$ cat src/rtl/booth_mul16.sv
// Iterative 16x16 signed radix-2 Booth multiplier: one recoded bit per cycle,
// registered 32-bit product plus a 16-bit saturated result and overflow flag.
module booth_mul16 #(
    parameter int ITER = 16
) (
    input  logic        clk,
    input  logic        rst,
    input  logic        start,
    input  logic [15:0] a,
    input  logic [15:0] b,
    output logic        busy,
    output logic        done,
    output logic [31:0] product,
    output logic [15:0] sat,
    output logic        ovfl
);

    typedef enum logic [1:0] {
        S_IDLE = 2'd0,
        S_RUN  = 2'd1,
        S_DONE = 2'd2
    } state_t;

    state_t      r_state;
    state_t      w_state_next;
    logic        w_load;
    logic        w_last;

    logic [15:0] r_m;
    logic [16:0] r_acc;
    logic [15:0] r_q;
    logic        r_q_1;
    logic [3:0]  r_cnt;

    logic [31:0] r_product;
    logic [15:0] r_sat;
    logic        r_ovfl;

    logic [16:0] w_m_ext;
    logic [16:0] w_acc_op;
    logic [16:0] w_acc_shift;
    logic [15:0] w_q_shift;
    logic [31:0] w_prod;
    logic        w_ovfl;
    logic [15:0] w_sat;

    // Next-state / control decode
    always_comb begin
        w_state_next = r_state;
        w_load       = 1'b0;
        w_last       = 1'b0;
        case (r_state)
            S_IDLE: begin
                if (start) begin
                    w_load       = 1'b1;
                    w_state_next = S_RUN;
                end
            end
            S_RUN: begin
                if (r_cnt == 4'(ITER - 1)) begin
                    w_last       = 1'b1;
                    w_state_next = S_DONE;
                end
            end
            S_DONE: begin
                if (start) begin
                    w_load       = 1'b1;
                    w_state_next = S_RUN;
                end else begin
                    w_state_next = S_IDLE;
                end
            end
            default: w_state_next = S_IDLE;
        endcase
    end

    // One Booth step: 17-bit add/sub wraps; then arithmetic shift of {A,Q,q_1}
    always_comb begin
        w_m_ext = {r_m[15], r_m};
        case ({r_q[0], r_q_1})
            2'b01:   w_acc_op = r_acc + w_m_ext;
            2'b10:   w_acc_op = r_acc - w_m_ext;
            default: w_acc_op = r_acc;
        endcase
        w_acc_shift = {w_acc_op[16], w_acc_op[16:1]};
        w_q_shift   = {w_acc_op[0], r_q[15:1]};
        w_prod      = {w_acc_shift[15:0], w_q_shift};
        w_ovfl      = !((&w_prod[31:15]) || !(|w_prod[31:15]));
        if (w_ovfl) begin
            w_sat = w_prod[31] ? 16'h8000 : 16'h7FFF;
        end else begin
            w_sat = w_prod[15:0];
        end
    end

    always_ff @(posedge clk) begin
        if (rst) begin
            r_state   <= S_IDLE;
            r_m       <= '0;
            r_acc     <= '0;
            r_q       <= '0;
            r_q_1     <= 1'b0;
            r_cnt     <= '0;
            r_product <= '0;
            r_sat     <= '0;
            r_ovfl    <= 1'b0;
        end else begin
            r_state <= w_state_next;
            if (w_load) begin
                r_m   <= a;
                r_q   <= b;
                r_acc <= '0;
                r_q_1 <= 1'b0;
                r_cnt <= '0;
            end else if (r_state == S_RUN) begin
                r_acc <= w_acc_shift;
                r_q   <= w_q_shift;
                r_q_1 <= r_q[0];
                r_cnt <= r_cnt + 4'd1;
            end
            // Results only move on the final iteration; they hold otherwise
            if (w_last) begin
                r_product <= w_prod;
                r_sat     <= w_sat;
                r_ovfl    <= w_ovfl;
            end
        end
    end

    assign busy    = (r_state == S_RUN);
    assign done    = (r_state == S_DONE);
    assign product = r_product;
    assign sat     = r_sat;
    assign ovfl    = r_ovfl;

endmodule
$ cat config.mk
export PLATFORM = asap7
export DESIGN_NAME = booth_mul16
export DESIGN_NICKNAME = d
export VERILOG_FILES = /design/src/rtl/booth_mul16.sv
export SDC_FILE = /design/constraint.sdc
export NUM_CORES = 1
export LEC_CHECK = 0
export ABC_AREA = 1
export BUFFER_PORTS_ARGS = -buffer_cell BUFx3_ASAP7_75t_R
export CAP_MARGIN = 15
export CORE_MARGIN = 2.5
export CORE_UTILIZATION = 30
export CORNER = TC
export CTS_BUF_LIST = BUFx4_ASAP7_75t_R BUFx8_ASAP7_75t_R
export DETAILED_ROUTE_END_ITERATION = 12
export RECOVER_POWER = 50
export SETUP_SLACK_MARGIN = 15.0
export SLEW_MARGIN = 20
export SYNTH_ARGS = -nofsm -noshare
export SYNTH_HDL_FRONTEND = slang
export SYNTH_SLANG_ARGS = --single-unit
$ cat constraint.sdc
# times in ps, capacitances in fF
create_clock -name clk -period 1140 [get_ports clk]
set_input_delay 228 -clock clk [delete_from_list [all_inputs] [get_ports clk]]
set_output_delay 228 -clock clk [all_outputs]
set_load 0.5 [all_outputs]
Yosys cells after proc, flatten, opt, wreduce, memory -nomap -nowiden
Cells that the tools add are included.
Cells by class
  $add $sub $neg: 3
  equality and inequality tests: 7
  mux-type cells: 13
  reductions and logical operators: 10
Operator list (count)
  16-bit 2-to-1 mux: 4
  17-bit case mux with 2 select lines: 1
  16-bit by 16-bit adder with 17-bit output: 1
  17-bit AND reduction: 1
  17-bit OR reduction: 1
  16-bit by 16-bit subtractor with 17-bit output: 1
  2-bit case mux with 3 select lines: 1
  1-bit 2-to-1 mux: 5
  4-bit by 1-bit adder with 4-bit output, second input constant: 1
  2-bit by 1-bit equality test with 1-bit output, second input constant: 2
  2-bit equality test, second input constant: 2
  4-bit equality test, second input constant: 1
  2-bit 2-to-1 mux: 2
  2-bit OR reduction: 2
  1-bit zero test: 2
  2-bit zero test: 1
  2-bit by 1-bit inequality test with 1-bit output, second input constant: 1
  2-bit inequality test, second input constant: 1
  2-bit AND reduction: 1
  2-bit nonzero test: 1
  1-bit logical OR: 1
Storage, ports and cells
  flip-flop bits (word level): 104
  bits of input ports: 35
  output and inout port bits: 51
  logic and storage cells: 42

Depth between registers and ports, before layout
Gate-level depths: netlist of run 1.
  depth after elaboration: 6
  mapped depth: 22
  depth with buffers taken out: 20

Worst setup path before layout of run 1
Ideal clock, no wire load.
  path type: register to register
  from: register r_m[1]
  to: register r_sat[10], in the netlist sat[10]
  library setup time: 21.5 ps
  arrival time: 513.1 ps
  data required time: 1118.5 ps
  path slack: 605.4 ps
  cell stages (with the launch flop): 19
  path buffers: 1
  clock period less this slack: 534.6 ps
  path through: DFFHQNx1 > NAND2x2 > NOR2x2 > AOI21x1 > NOR2x1 > NOR2x1 > OAI21x1 > NAND2x2 > NOR2x1 > AO21x1 > AOI21x1 > XOR2x1 > AOI21x1 > INVx2 > NAND2x1 > OAI21x1 > BUFx6f > OAI21x1 > AOI21x1
On the way
  longest elaborated chain between the ends: 6
  elaborated cells between the ends (all ways): 9
  classes of those cells: add/sub: 2; mux: 3; reduce/logical: 4
Ends and longest elaborated chain
  from (decl): RTL line 29  | logic [15:0] r_m;
  from (signal assigned): RTL line 99  | r_m <= '0;
  from (signal assigned): RTL line 110  | r_m <= a;
  16-bit by 16-bit subtractor with 17-bit output / 16-bit by 16-bit adder with 17-bit output (equally long branches): RTL line 82, 81
  17-bit case mux with 2 select lines (*): RTL line 80  | case ({r_q[0], r_q_1})
  17-bit OR reduction: RTL line 88  | w_ovfl = !((&w_prod[31:15]) || !(|w_prod[31:15]));
  1-bit zero test: RTL line 88
  1-bit logical OR: RTL line 88
  16-bit 2-to-1 mux (*): RTL line 89  | if (w_ovfl) begin
  to (signal assigned): RTL line 124  | r_sat <= w_sat;
  to (decl): RTL line 36  | logic [15:0] r_sat;
Mark *: on every way between the ends. The rest lies on a longest branch, timed or not.
A chain may end at the register's enable or synchronous reset.

Worst setup path in the final report of run 1
  from: register r_q_1
  to: register r_sat[13], in the netlist sat[13]
On the way
  longest elaborated chain between the ends: 6
  elaborated cells between the ends (all ways): 9
  classes of those cells: eq/ne: 2; mux: 3; reduce/logical: 4
Ends and longest elaborated chain
  from (decl): RTL line 32  | logic r_q_1;
  from (signal assigned): RTL line 118  | r_q_1 <= r_q[0];
  2-bit equality test / 2-bit by 1-bit equality test with 1-bit output (equally long branches): RTL line 80
  17-bit case mux with 2 select lines (*): RTL line 80
  17-bit OR reduction: RTL line 88
  1-bit zero test: RTL line 88
  1-bit logical OR: RTL line 88
  16-bit 2-to-1 mux (*): RTL line 89
Marked as above.

==> summary.md, run 1 <==
| Metric | Value |
|---|---|
| Clk pin slew, worst setup/hold paths | `roughly 32 ps` |
| # Post-CTS Setup Buffers | `0` |
| Syn Inst Count | `around 900` |
| Buf/Inv on CP | `2` |
| HP Class | `reg2reg` |
| FFs w/ async S/R, synth | `0%` |
| Area share of the largest cell type after synthesis | `28.7%` |
| RSZ-0062 raised after global routing | `false` |
| Fmax | `between 1000 and 1500 MHz` |
| Final ANT Viol Nets | `0` |
| H-tree Lvls | `3` |
| Layout Area Growth over Synthesis | `9.42%` |
| WL M4 | `~190 um` |
| Max Slew Vio Count | `just over 60` |
| Die W | `approximately 24 um` |
| Final WS setup | `approximately 470 ps` |
| Compound-Gate Fraction of Synth Area | `a little under two fifths` |
| Nets | `989` |
| Largest family of logic cells by synthesized area | `compound AO/OA/AOI/OAI gates` |
| Number of gates resized after cts | `0` |
| Placer congestion estimate | `about 0.55` |
| Register bit total from synthesis | `approximately 100` |
| Simple-gate area share of the yosys netlist | `between 20% and 30%` |
| Worst EP arrival | `roughly 730 ps` |
| M3 Wirelength | `roughly 1200 um` |
| VDD IR max | `between 0.8 and 0.9 mV` |
| Fin crit share | `between 50 and 60%` |
| CTS tree | `done` |
| Worst-Skew Late Latency | `between 60 and 70 ps` |
| Sequential fraction of the synthesis area | `between 20% and 30%` |
| Wire per inst | `between 2 and 2.5 um` |
| Buffers added on ports | `85` |
| Worst EP required | `1194 ps` |
| Root buf cell | `BUFx4` |
| Core Footprint | `342 um^2` |
| Post-place setup slack | `474 ps` |
| Crit start category | `flop` |
| Drt total wl | `2500 um` |
| Die Height | `23.7 um` |
| Worst Max-Slew Pin Slew | `approximately 420 ps` |
| Critical path class | `reg2reg` |
| Vias | `7560` |
| Synth cell count leaders | `147 x INVx1, 103 x DFFHQNx1, 97 x OA21x2, 93 x AOI21x1, 93 x OAI21x1` |
| Violated checks | `slew limit` |
| Largest stage delay, worst path | `~97 ps` |
| Synth Flop Type | `DFFHQNx1` |
| Max-slew headroom | `-32.4%` |
| Family with the most delay on the worst path | `compound AO/OA/AOI/OAI gates` |
| M2 WL | `about 980 um` |
| Hold-fix buffers, CTS | `0` |
| Vias in the first global route | `between 7000 and 8000` |
| Die footprint | `approximately 560 um^2` |
| DRT Pass-1 Iters | `4` |
| Clock Sinks | `a little over 100` |
| Post-layout util | `about 33%` |
| Final count of negative-setup-slack endpoints | `0` |
| GRT Resource Usage Total | `5.34%` |
| DRC Markers | `0` |
| Worst Setup End Kind | `flop` |
| Mapped Area | `105 um^2` |
| Xor and xnor area share after synthesis | `between 1 and 1.5%` |
| Ranking of synthesized cells by area | `DFFHQNx1 29%, AOI21x1 10%, OAI21x1 10%, OA21x2 9.5%, NAND2x1 7.2%` |
| Num CTS Buffers | `9` |
| Largest net degree at the start of global routing | `roughly 60` |
| Placement-stage cell area | `about 110 um^2` |
| Share of layout cells above drive strength 1 | `about 27%` |
| Hold slack | `64.1 ps` |
| Yosys cell types | `31` |
| Slowest CP cell | `OAI21x1` |
| Final instance area | `about 110 um^2` |
| Max Root-Sink Buffers | `2` |
| Fillcell total | `1683` |
| First-pass GRT wire length | `3830 um` |
| Placed Instances | `approximately 1100` |
| HPWL after detailed placement | `1900 um` |
| Most Frequent Cell on Critical Path | `AOI21x1` |
| Max_cap viols | `0` |
| DR vias/cell | `6.91` |
| Synthesis warning total | `1` |
| Ant. Diodes | `0` |
| PwrDens | `about 2500 nW/um^2` |
| Initial Utilization | `30.6%` |
| Core Rows | `a little under 70` |
| Pleak | `101 nW` |
| # IOs | `86` |
| Post-route clock skew | `about 4.8 ps` |
| Avg Cell Area, Syn | `~0.12 um^2` |
| Period minus WS final | `between 600 and 700 ps` |
| DRT iter0 DRCs | `140` |
| Outcome | `finished, violations left` |
| Final Hold Viols | `0` |
| Adder-cell share of the synthesized area | `0.320%` |
| Non-Filler Instances | `~1100` |
| Top-count cell post-synth | `INVx1` |
| Maximum fanout along the worst path | `19` |
| Post-route setup TNS | `0 ps` |
| Grt ovf | `0` |
| Crit path cell chain | `INVx1 -> NOR2x2 -> AOI21x1 -> NOR2x1 -> OAI21x1 -> NAND2x1 -> NOR2x1 -> NAND3x1 -> NAND2x1 -> AOI21x1 -> XOR2x1 -> AOI21x1 -> INVx2 -> NAND2x1 -> OAI21x1 -> OAI21x1 -> AOI21x1` |
| Largest area contributor in the synthesized netlist | `DFFHQNx1` |
| Syn_nets | `around 930` |
| Power Total | `about 0.29 mW` |
## cells in the final DEF, fill, tap and decap left out, drive strengths merged
master   netlist  layout
OR4            1       1
OR3            3       3
FA             1       1
NAND3         23      23
DFFHQN       103     103
NAND2         95      95
NOR3          12      12
OA21          97      97
AND3           5       5
XNOR2          1       1
AOI21         93      93
BUF           39      99
OAI21         93      93
AND2          27      27
AO32          16      16
NOR2          69      69
MAJ            1       1
INV          151     154
XOR2           8       8
OR2            1       1
AOI211         4       4
OA211          7       7
CKINVDC        0       2
AO21          43      43
## power breakdown
group | internal, mW | switching [mW] | leakage [nW] | total [mW]
Sequential | 0.111 | 0.00532 | 22.8 | 0.117
Combinational | 0.0367 | 0.0695 | 75.9 | 0.106
Clock | 0.0235 | 0.0412 | 2.28 | 0.0647
Total | 0.171 | 0.116 | 101 | 0.288
## cell type report
class	count	area (um^2)	share of cell area [%]
multi-input cells	600	64.6	56.4
clock buffers	11	1.27	1.11
clock inverters	5	0.991	0.866
well taps	136	3.97	3.46
inverters	151	6.68	5.83
flip-flops and latches	103	30.0	26.2
repair buffers	88	7.01	6.12
## flip-flops by register name, summed over array words and instances (netlist names)
name     cells
product     32
r_acc       16
r_m         16
r_q         16
sat         15
r_cnt        4
r_state      2
ovfl         1
r_q_1        1
## cell families (layout without fill, tap and decap cells)
logic type / Yosys count / count (layout)
adder cells (fa/ha/maj): 2 / 2
AO/OA/AOI/OAI: 353 / 353
buffers and inverters: 190 / 255
flip-flops: 103 / 103
XOR/XNOR: 9 / 9
AND/OR/NAND/NOR: 236 / 236
## worst paths after layout
kind	startpoint	endpoint	slack, ps	cells after the start
setup / recovery	r_q_1	sat[13]	469	17
hold / removal	r_cnt[3]	r_cnt[3]	64	2
setup reg to reg	r_q_1	sat[13]	469	17
hold reg to reg	r_cnt[3]	r_cnt[3]	64	2
## worst register-to-register path, delay by kind of cell (launching register included)
| family | cells | stage delay (ps) |
|---|---|---|
| buffers and inverters | 2 | 50 |
| AOI/OAI and AO/OA | 7 | 289 |
| DFF | 1 | 78 |
| and+or+nand+nor | 7 | 218 |
| xor gates and xnor gates | 1 | 24 |
## metal layers
layer | vias to the layer above | GRT usage [%] | part of all wire (%)
M1 | 3048 | - | -
M2 | 4167 | 11.5 | 39
M3 | 277 | 10.9 | 50
M4 | 68 | 1.96 | 7.8
M5 | 0 | 1.47 | 3.2
M6 | 0 | 0 | 0
M7 | - | 0 | 0
Power figures use the tool's default switching activity.
==> inputs of run 2 (changes only) <==
Settings changed: ABC_AREA 1 to 0.
Clock period 1140 ps to 630 ps, I/O delays scaled along.
==> run 2 against run 1 <==
Against the previous run:
- the run now ends clean
- non-clock buffer count is 16 higher
- combinational power grew 74%
- routed wire length shrank 1.6%
- core utilization rose by 0.082 points
- clock skew increased by 1.9 ps
- global-route usage is 0.24 points lower
- cell count decreased by 7.0%
- sequential share of layout area increased by 0.57 points
- fmax is 13% higher
- highest routed layer unchanged
- critical path type unchanged
- first-iteration DRC count increased by 89%
==> summary.md, run 2 <==
| Metric | Value |
|---|---|
| Max-slew headroom | `between 20 and 30%` |
| Leading cell type in the layout, fill and taps excluded | `DFFHQNx1` |
| Die footprint | `553 um^2` |
| Vias in the first global route | `about 6600` |
| RSZ-0062 raised after global routing | `false` |
| Crit path cell chain | `AO21x1 -> XNOR2x2 -> FAx1 -> INVx1 -> NOR2x1 -> AO211x2 -> OA221x2 -> OA211x2 -> OA21x2 -> OR5x1 -> XNOR2x1 -> AND5x1 -> AND5x2 -> AO221x1 -> OA211x2` |
| Num CTS Buffers | `9` |
| Nets | `914` |
| Fin crit share | `a little over nine tenths` |
| Placer congestion estimate | `0.546` |
| # IOs | `86` |
| Pleak | `102 nW` |
| M2 WL | `1080 um` |
| Fmax | `around 1700 MHz` |
| Crit start category | `flop` |
| Critical path class | `reg2reg` |
| Worst EP required | `687 ps` |
| Final Hold Viols | `0` |
| Max_cap viols | `0` |
| Hold-fix buffers, CTS | `0` |
| Placed Instances | `approximately 1000` |
| Die Height | `roughly 24 um` |
| GRT Resource Usage Total | `5.10%` |
| Die W | `23.5 um` |
| Top-count cell post-synth | `DFFHQNx1` |
| Initial Utilization | `30.8%` |
| Maximum fanout along the worst path | `15` |
| PwrDens | `around 4600 nW/um^2` |
| DRT Pass-1 Iters | `4` |
| Clk pin slew, worst setup/hold paths | `approximately 35 ps` |
| Register area | `~30 um^2` |
| Area share of the largest cell type after synthesis | `approximately 29%` |
| CTS tree | `done` |
| Worst-Skew Late Latency | `71 ps` |
| Most frequent cells in the layout | `102 x DFFHQNx1, 99 x INVx1, 85 x OA211x2, 73 x NAND2x1, 58 x BUFx3` |
| FFs w/ async S/R, synth | `0%` |
| Worst Max-Slew Pin Slew | `between 200 and 250 ps` |
| Synth Flop Type | `DFFHQNx1` |
| Outcome | `completed` |
| Clock Sinks | `around 100` |
| Syn Inst Count | `~830` |
| Post-layout util | `33.6%` |
| Avg Cell Area, Syn | `between 0.1 and 0.15 um^2` |
| VDD IR max | `roughly 1.6 mV` |
| HPWL after detailed placement | `between 1500 and 2000 um` |
| Core Rows | `67` |
| Fillcell total | `about 1500` |
| Vias | `just under 8000` |
| Core Footprint | `between 300 and 400 um^2` |
| Period minus WS final | `slightly below 600 ps` |
| Buf/Inv on CP | `1` |
| Ant. Diodes | `0` |
| DRC Markers | `0` |
| Post-place setup slack | `20.7 ps` |
| Root buf cell | `BUFx4` |
| Synth cell count leaders | `103 x DFFHQNx1, 100 x INVx1, 85 x OA211x2, 73 x NAND2x1, 49 x BUFx2` |
| Syn_nets | `roughly 860` |
| Power Total | `about 0.51 mW` |
| Max reg flops | `32` |
| Post-route clock skew | `roughly 6.7 ps` |
| DR vias/cell | `a little under 8` |
| Mapped Area | `about 100 um^2` |
| Register bit total from synthesis | `roughly 100` |
| Wire per inst | `~2.4 um` |
| Max Slew Vio Count | `0` |
| Hold slack | `around 61 ps` |
| Drt total wl | `2460 um` |
| Largest net degree at the start of global routing | `54` |
| First-pass GRT wire length | `~3700 um` |
| Non-Filler Instances | `1017` |
| Buffers added on ports | `85` |
| Final count of negative-setup-slack endpoints | `0` |
| Largest area contributor in the synthesized netlist | `DFFHQNx1` |
| Synthesis warning total | `1` |
| H-tree Lvls | `3` |
| Yosys cell types | `between 40 and 50` |
| DRT iter0 DRCs | `264` |
| Largest stage delay, worst path | `approximately 77 ps` |
| Final WS setup | `about 33 ps` |
| Slowest CP cell | `DFFHQNx2` |
| Ranking of synthesized cells by area | `DFFHQNx1 29%, OA211x2 9.6%, NAND2x1 6.2%, INVx1 4.3%, AO21x1 4.0%` |
| HP Class | `reg2reg` |
| Final ANT Viol Nets | `0` |
| Worst Setup End Kind | `flop` |
| Grt ovf | `0` |
| Sequential fraction of the synthesis area | `between 20 and 30%` |
| WL M4 | `265 um` |
| Multi-input logic area | `roughly 63 um^2` |
| Share of layout cells above drive strength 1 | `around two fifths` |
| M3 Wirelength | `1060 um` |
| Family with the most delay on the worst path | `compound AO/OA/AOI/OAI gates` |
| Most Frequent Cell on Critical Path | `OA211x2` |
| Max Root-Sink Buffers | `2` |
| Worst EP arrival | `about 650 ps` |
| Layout Area Growth over Synthesis | `9.03%` |
==> run 2: changes by cell type after synthesis, sizes merged, moves of 50 or more <==
cell / change
AOI21: -82
INV: -50
NOR2: -55
OA21: -61
OA211: +78
OAI21: -80
==> run 2: kinds of logic after synthesis <==
kind of cell	synth area share, %
simple gates	23.5
xor+xnor	5.67
flops	29.2
fa+ha+maj	0.964
buf+inv	9.72
compound gates	30.9
==> run 2: final cells by class <==
| type | instances | area share (%) |
|---|---|---|
| Clock inverter | 6 | 1.22 |
| Tap cell | 134 | 3.48 |
| Sequential cell | 103 | 26.8 |
| Multi-Input combinational cell | 559 | 56.0 |
| Inverter | 101 | 3.99 |
| Clock buffer | 10 | 0.975 |
| Timing Repair Buffer | 104 | 7.52 |
==> run 2: timing repair <==
item,CTS,global route
resized for setup,0,1
setup buffers,0,4
hold endpoints to repair,0,0
setup endpoints to repair,0,15
==> run 2: final timing paths <==
| kind | from | to | slack, ps | depth (start not counted) |
|---|---|---|---|---|
| max | r_m[0] | sat[0] | 33 | 15 |
| min | ovfl | ovfl | 61 | 1 |
| max reg2reg | r_m[0] | sat[0] | 33 | 15 |
| min reg2reg | ovfl | ovfl | 61 | 1 |
==> run 2: per-layer routing <==
| metal | track usage, % | up-vias | part of all wire, % |
|---|---|---|---|
| M1 | - | 3065 | - |
| M2 | 12.8 | 4349 | 44 |
| M3 | 8.89 | 440 | 43 |
| M4 | 2.41 | 50 | 11 |
| M5 | 0.834 | 0 | 2.0 |
| M6 | 0 | 0 | 0 |
| M7 | 0 | - | 0 |
==> run 2: through the flow <==
step | cell area [um^2] | TNS [ps]
2_1_floorplan | 103 | -0.788
3_3_place_gp | 110 | 0
3_5_place_dp | 110 | 0
4_1_cts | 112 | 0
5_1_grt | 112 | 0
6_report | 112 | 0
==> run 2: power breakdown <==
part | switching [mW] | leakage [nW] | total [mW] | internal, mW
Combinational | 0.0994 | 77.4 | 0.184 | 0.0845
Sequential | 0.00862 | 22.9 | 0.210 | 0.201
Clock | 0.0781 | 2.23 | 0.117 | 0.0389
Total | 0.186 | 102 | 0.511 | 0.325
==> inputs of run 3 (changes only) <==
Clock period 630 ps to 735 ps, I/O delays scaled along.
==> run 3 against run 2 <==
Against the previous run:
- non-clock buffer count shrank 11
- sequential power shrank 13%
- design area shrank 1.4%
- largest power group unchanged
- fmax shrank 5.5%
- via count shrank 2.1%
==> summary.md, run 3 (synthesis results as in run 2) <==
| Metric | Value |
|---|---|
| Outcome | `completed` |
| Initial Utilization | `between 30% and 40%` |
| # Post-CTS Setup Buffers | `0` |
| Nets | `approximately 900` |
| Max-slew headroom | `a little over a fifth` |
| Placer congestion estimate | `approximately 0.55` |
| Fillcell total | `1564` |
| Max Slew Vio Count | `0` |
| Multi-input logic area | `between 60 and 70 um^2` |
| Crit start category | `flop` |
| Slowest CP cell | `DFFHQNx1` |
| VDD IR max | `roughly 1.4 mV` |
| Clock Sinks | `roughly 100` |
| Post-place setup slack | `about 110 ps` |
| PwrDens | `3860 nW/um^2` |
| Num CTS Buffers | `9` |
| Die footprint | `approximately 550 um^2` |
| Vias in the first global route | `roughly 6800` |
| Die Height | `approximately 24 um` |
| Final ANT Viol Nets | `0` |
| # IOs | `86` |
| Hold-fix buffers, CTS | `0` |
| Share of layout cells above drive strength 1 | `38.9%` |
| Post-route clock skew | `~6.3 ps` |
| GRT Resource Usage Total | `roughly 5%` |
| DRT iter0 DRCs | `between 200 and 300` |
| Fmax | `between 1500 and 2000 MHz` |
| Clk pin slew, worst setup/hold paths | `between 30 and 40 ps` |
| Reg2reg setup slack | `~100 ps` |
| Crit path cell chain | `INVx3 -> AO21x1 -> XNOR2x2 -> FAx1 -> INVx1 -> NOR2x1 -> AO211x2 -> OA221x2 -> OA211x2 -> OA21x2 -> OR5x1 -> XNOR2x1 -> AND5x1 -> AND5x2 -> AO221x1 -> OA211x2` |
| Core Footprint | `around 330 um^2` |
| Worst EP required | `791 ps` |
| Grt ovf | `0` |
| Final count of negative-setup-slack endpoints | `0` |
| Leading cell type in the layout, fill and taps excluded | `DFFHQNx1` |
| Number of gates resized after cts | `0` |
| Core Rows | `67` |
| Post-layout util | `about a third` |
| Hold slack | `~62 ps` |
| RSZ-0062 raised after global routing | `false` |
| DRT Pass-1 Iters | `4` |
| Most frequent cells in the layout | `103 x DFFHQNx1, 99 x INVx1, 85 x OA211x2, 73 x NAND2x1, 52 x BUFx2` |
| Fin crit share | `a little under nine tenths` |
| Root buf cell | `BUFx4` |
| Post-route setup TNS | `0 ps` |
| Buffers added on ports | `85` |
| Die W | `between 20 and 25 um` |
| Worst Setup End Kind | `flop` |
| Ant. Diodes | `0` |
| Worst EP arrival | `687 ps` |
| Largest net degree at the start of global routing | `~80` |
| H-tree Lvls | `3` |
| HP Class | `reg2reg` |
| Maximum fanout along the worst path | `15` |
| Most Frequent Cell on Critical Path | `OA211x2` |
| Final Hold Viols | `0` |
| HPWL after detailed placement | `between 1500 and 2000 um` |
| Worst-Skew Late Latency | `70 ps` |
| Largest stage delay, worst path | `~86 ps` |
| Drt total wl | `roughly 2400 um` |
| Layout Area Growth over Synthesis | `7.49%` |
| Final WS setup | `roughly 100 ps` |
| Max reg flops | `32` |
| Critical path class | `reg2reg` |
| Vias | `roughly 7700` |
| Max Root-Sink Buffers | `2` |
| Period minus WS final | `between 600 and 700 ps` |
| Worst Max-Slew Pin Slew | `between 200 and 300 ps` |
| DRC Markers | `0` |
| CTS tree | `done` |
| Max_cap viols | `0` |
| Pleak | `about 100 nW` |
| Wire per inst | `2.41 um` |
| First-pass GRT wire length | `3750 um` |
| Register area | `between 30 and 40 um^2` |
| DR vias/cell | `about 7.7` |
run 3: changes by cell type in the layout (fill, tap and decap cells not counted):
| cell | delta |
|---|---|
| CKINVDCx6p67 | -1 |
| INVx2 | +1 |
| BUFx2 | +6 |
| DFFHQNx2 | -1 |
| BUFx8 | -1 |
| DFFHQNx1 | +1 |
| BUFx3 | -17 |
| CKINVDCx9p33 | -1 |
| CKINVDCx10 | +1 |
run 3: layout make-up:
class,instances,share of cell area (%)
multi-input cells,559,56.8
flip-flops and latches,103,27.2
repair buffers,93,6.67
inverters,101,4.04
well taps,134,3.53
clock inverters,6,0.936
clock buffers,9,0.831
run 3: where the power goes:
group / leakage, nW / switching (mW) / internal [mW] / total, mW
logic: 75.3 / 0.0812 / 0.0705 / 0.152
clock network: 1.91 / 0.0640 / 0.0280 / 0.0920
registers: 22.8 / 0.0106 / 0.173 / 0.183
run 3: final timing paths:
path / cells after the start / start / end
setup / recovery: 16 / r_q[0] / sat[10]
hold / removal: 1 / ovfl / ovfl
setup reg to reg: 16 / r_q[0] / sat[10]
hold reg to reg: 1 / ovfl / ovfl
run 3: per-layer routing:
metal,wire (um),GRT usage (%),vias up
M6,0,0,0
M3,1050,8.87,386
M2,1090,13.0,4270
M1,-,-,3042
M5,44,0.927,0
M4,233,2.25,41
M7,0,0,-
run 3: worst max-delay path, delay by kind of cell, from the launching register on:
family / cells / cell delay [ps]
flops: 1 / 86
simple gates: 4 / 173
buf+inv: 2 / 49
compound gates: 7 / 216
xor+xnor: 2 / 56
fa+ha+maj: 1 / 34
run 3: through the flow:
| stage | area (um^2) | power (mW) | std cells |
|---|---|---|---|
| finish | 111 | 0.427 | 1005 |
| global route | 111 | 0.440 | 1005 |
| CTS | 111 | 0.428 | 1005 |
| detailed placement | 109 | 0.342 | 990 |
| global placement | 109 | 0.341 | 990 |
| floorplan | 103 | 0.328 | 828 |
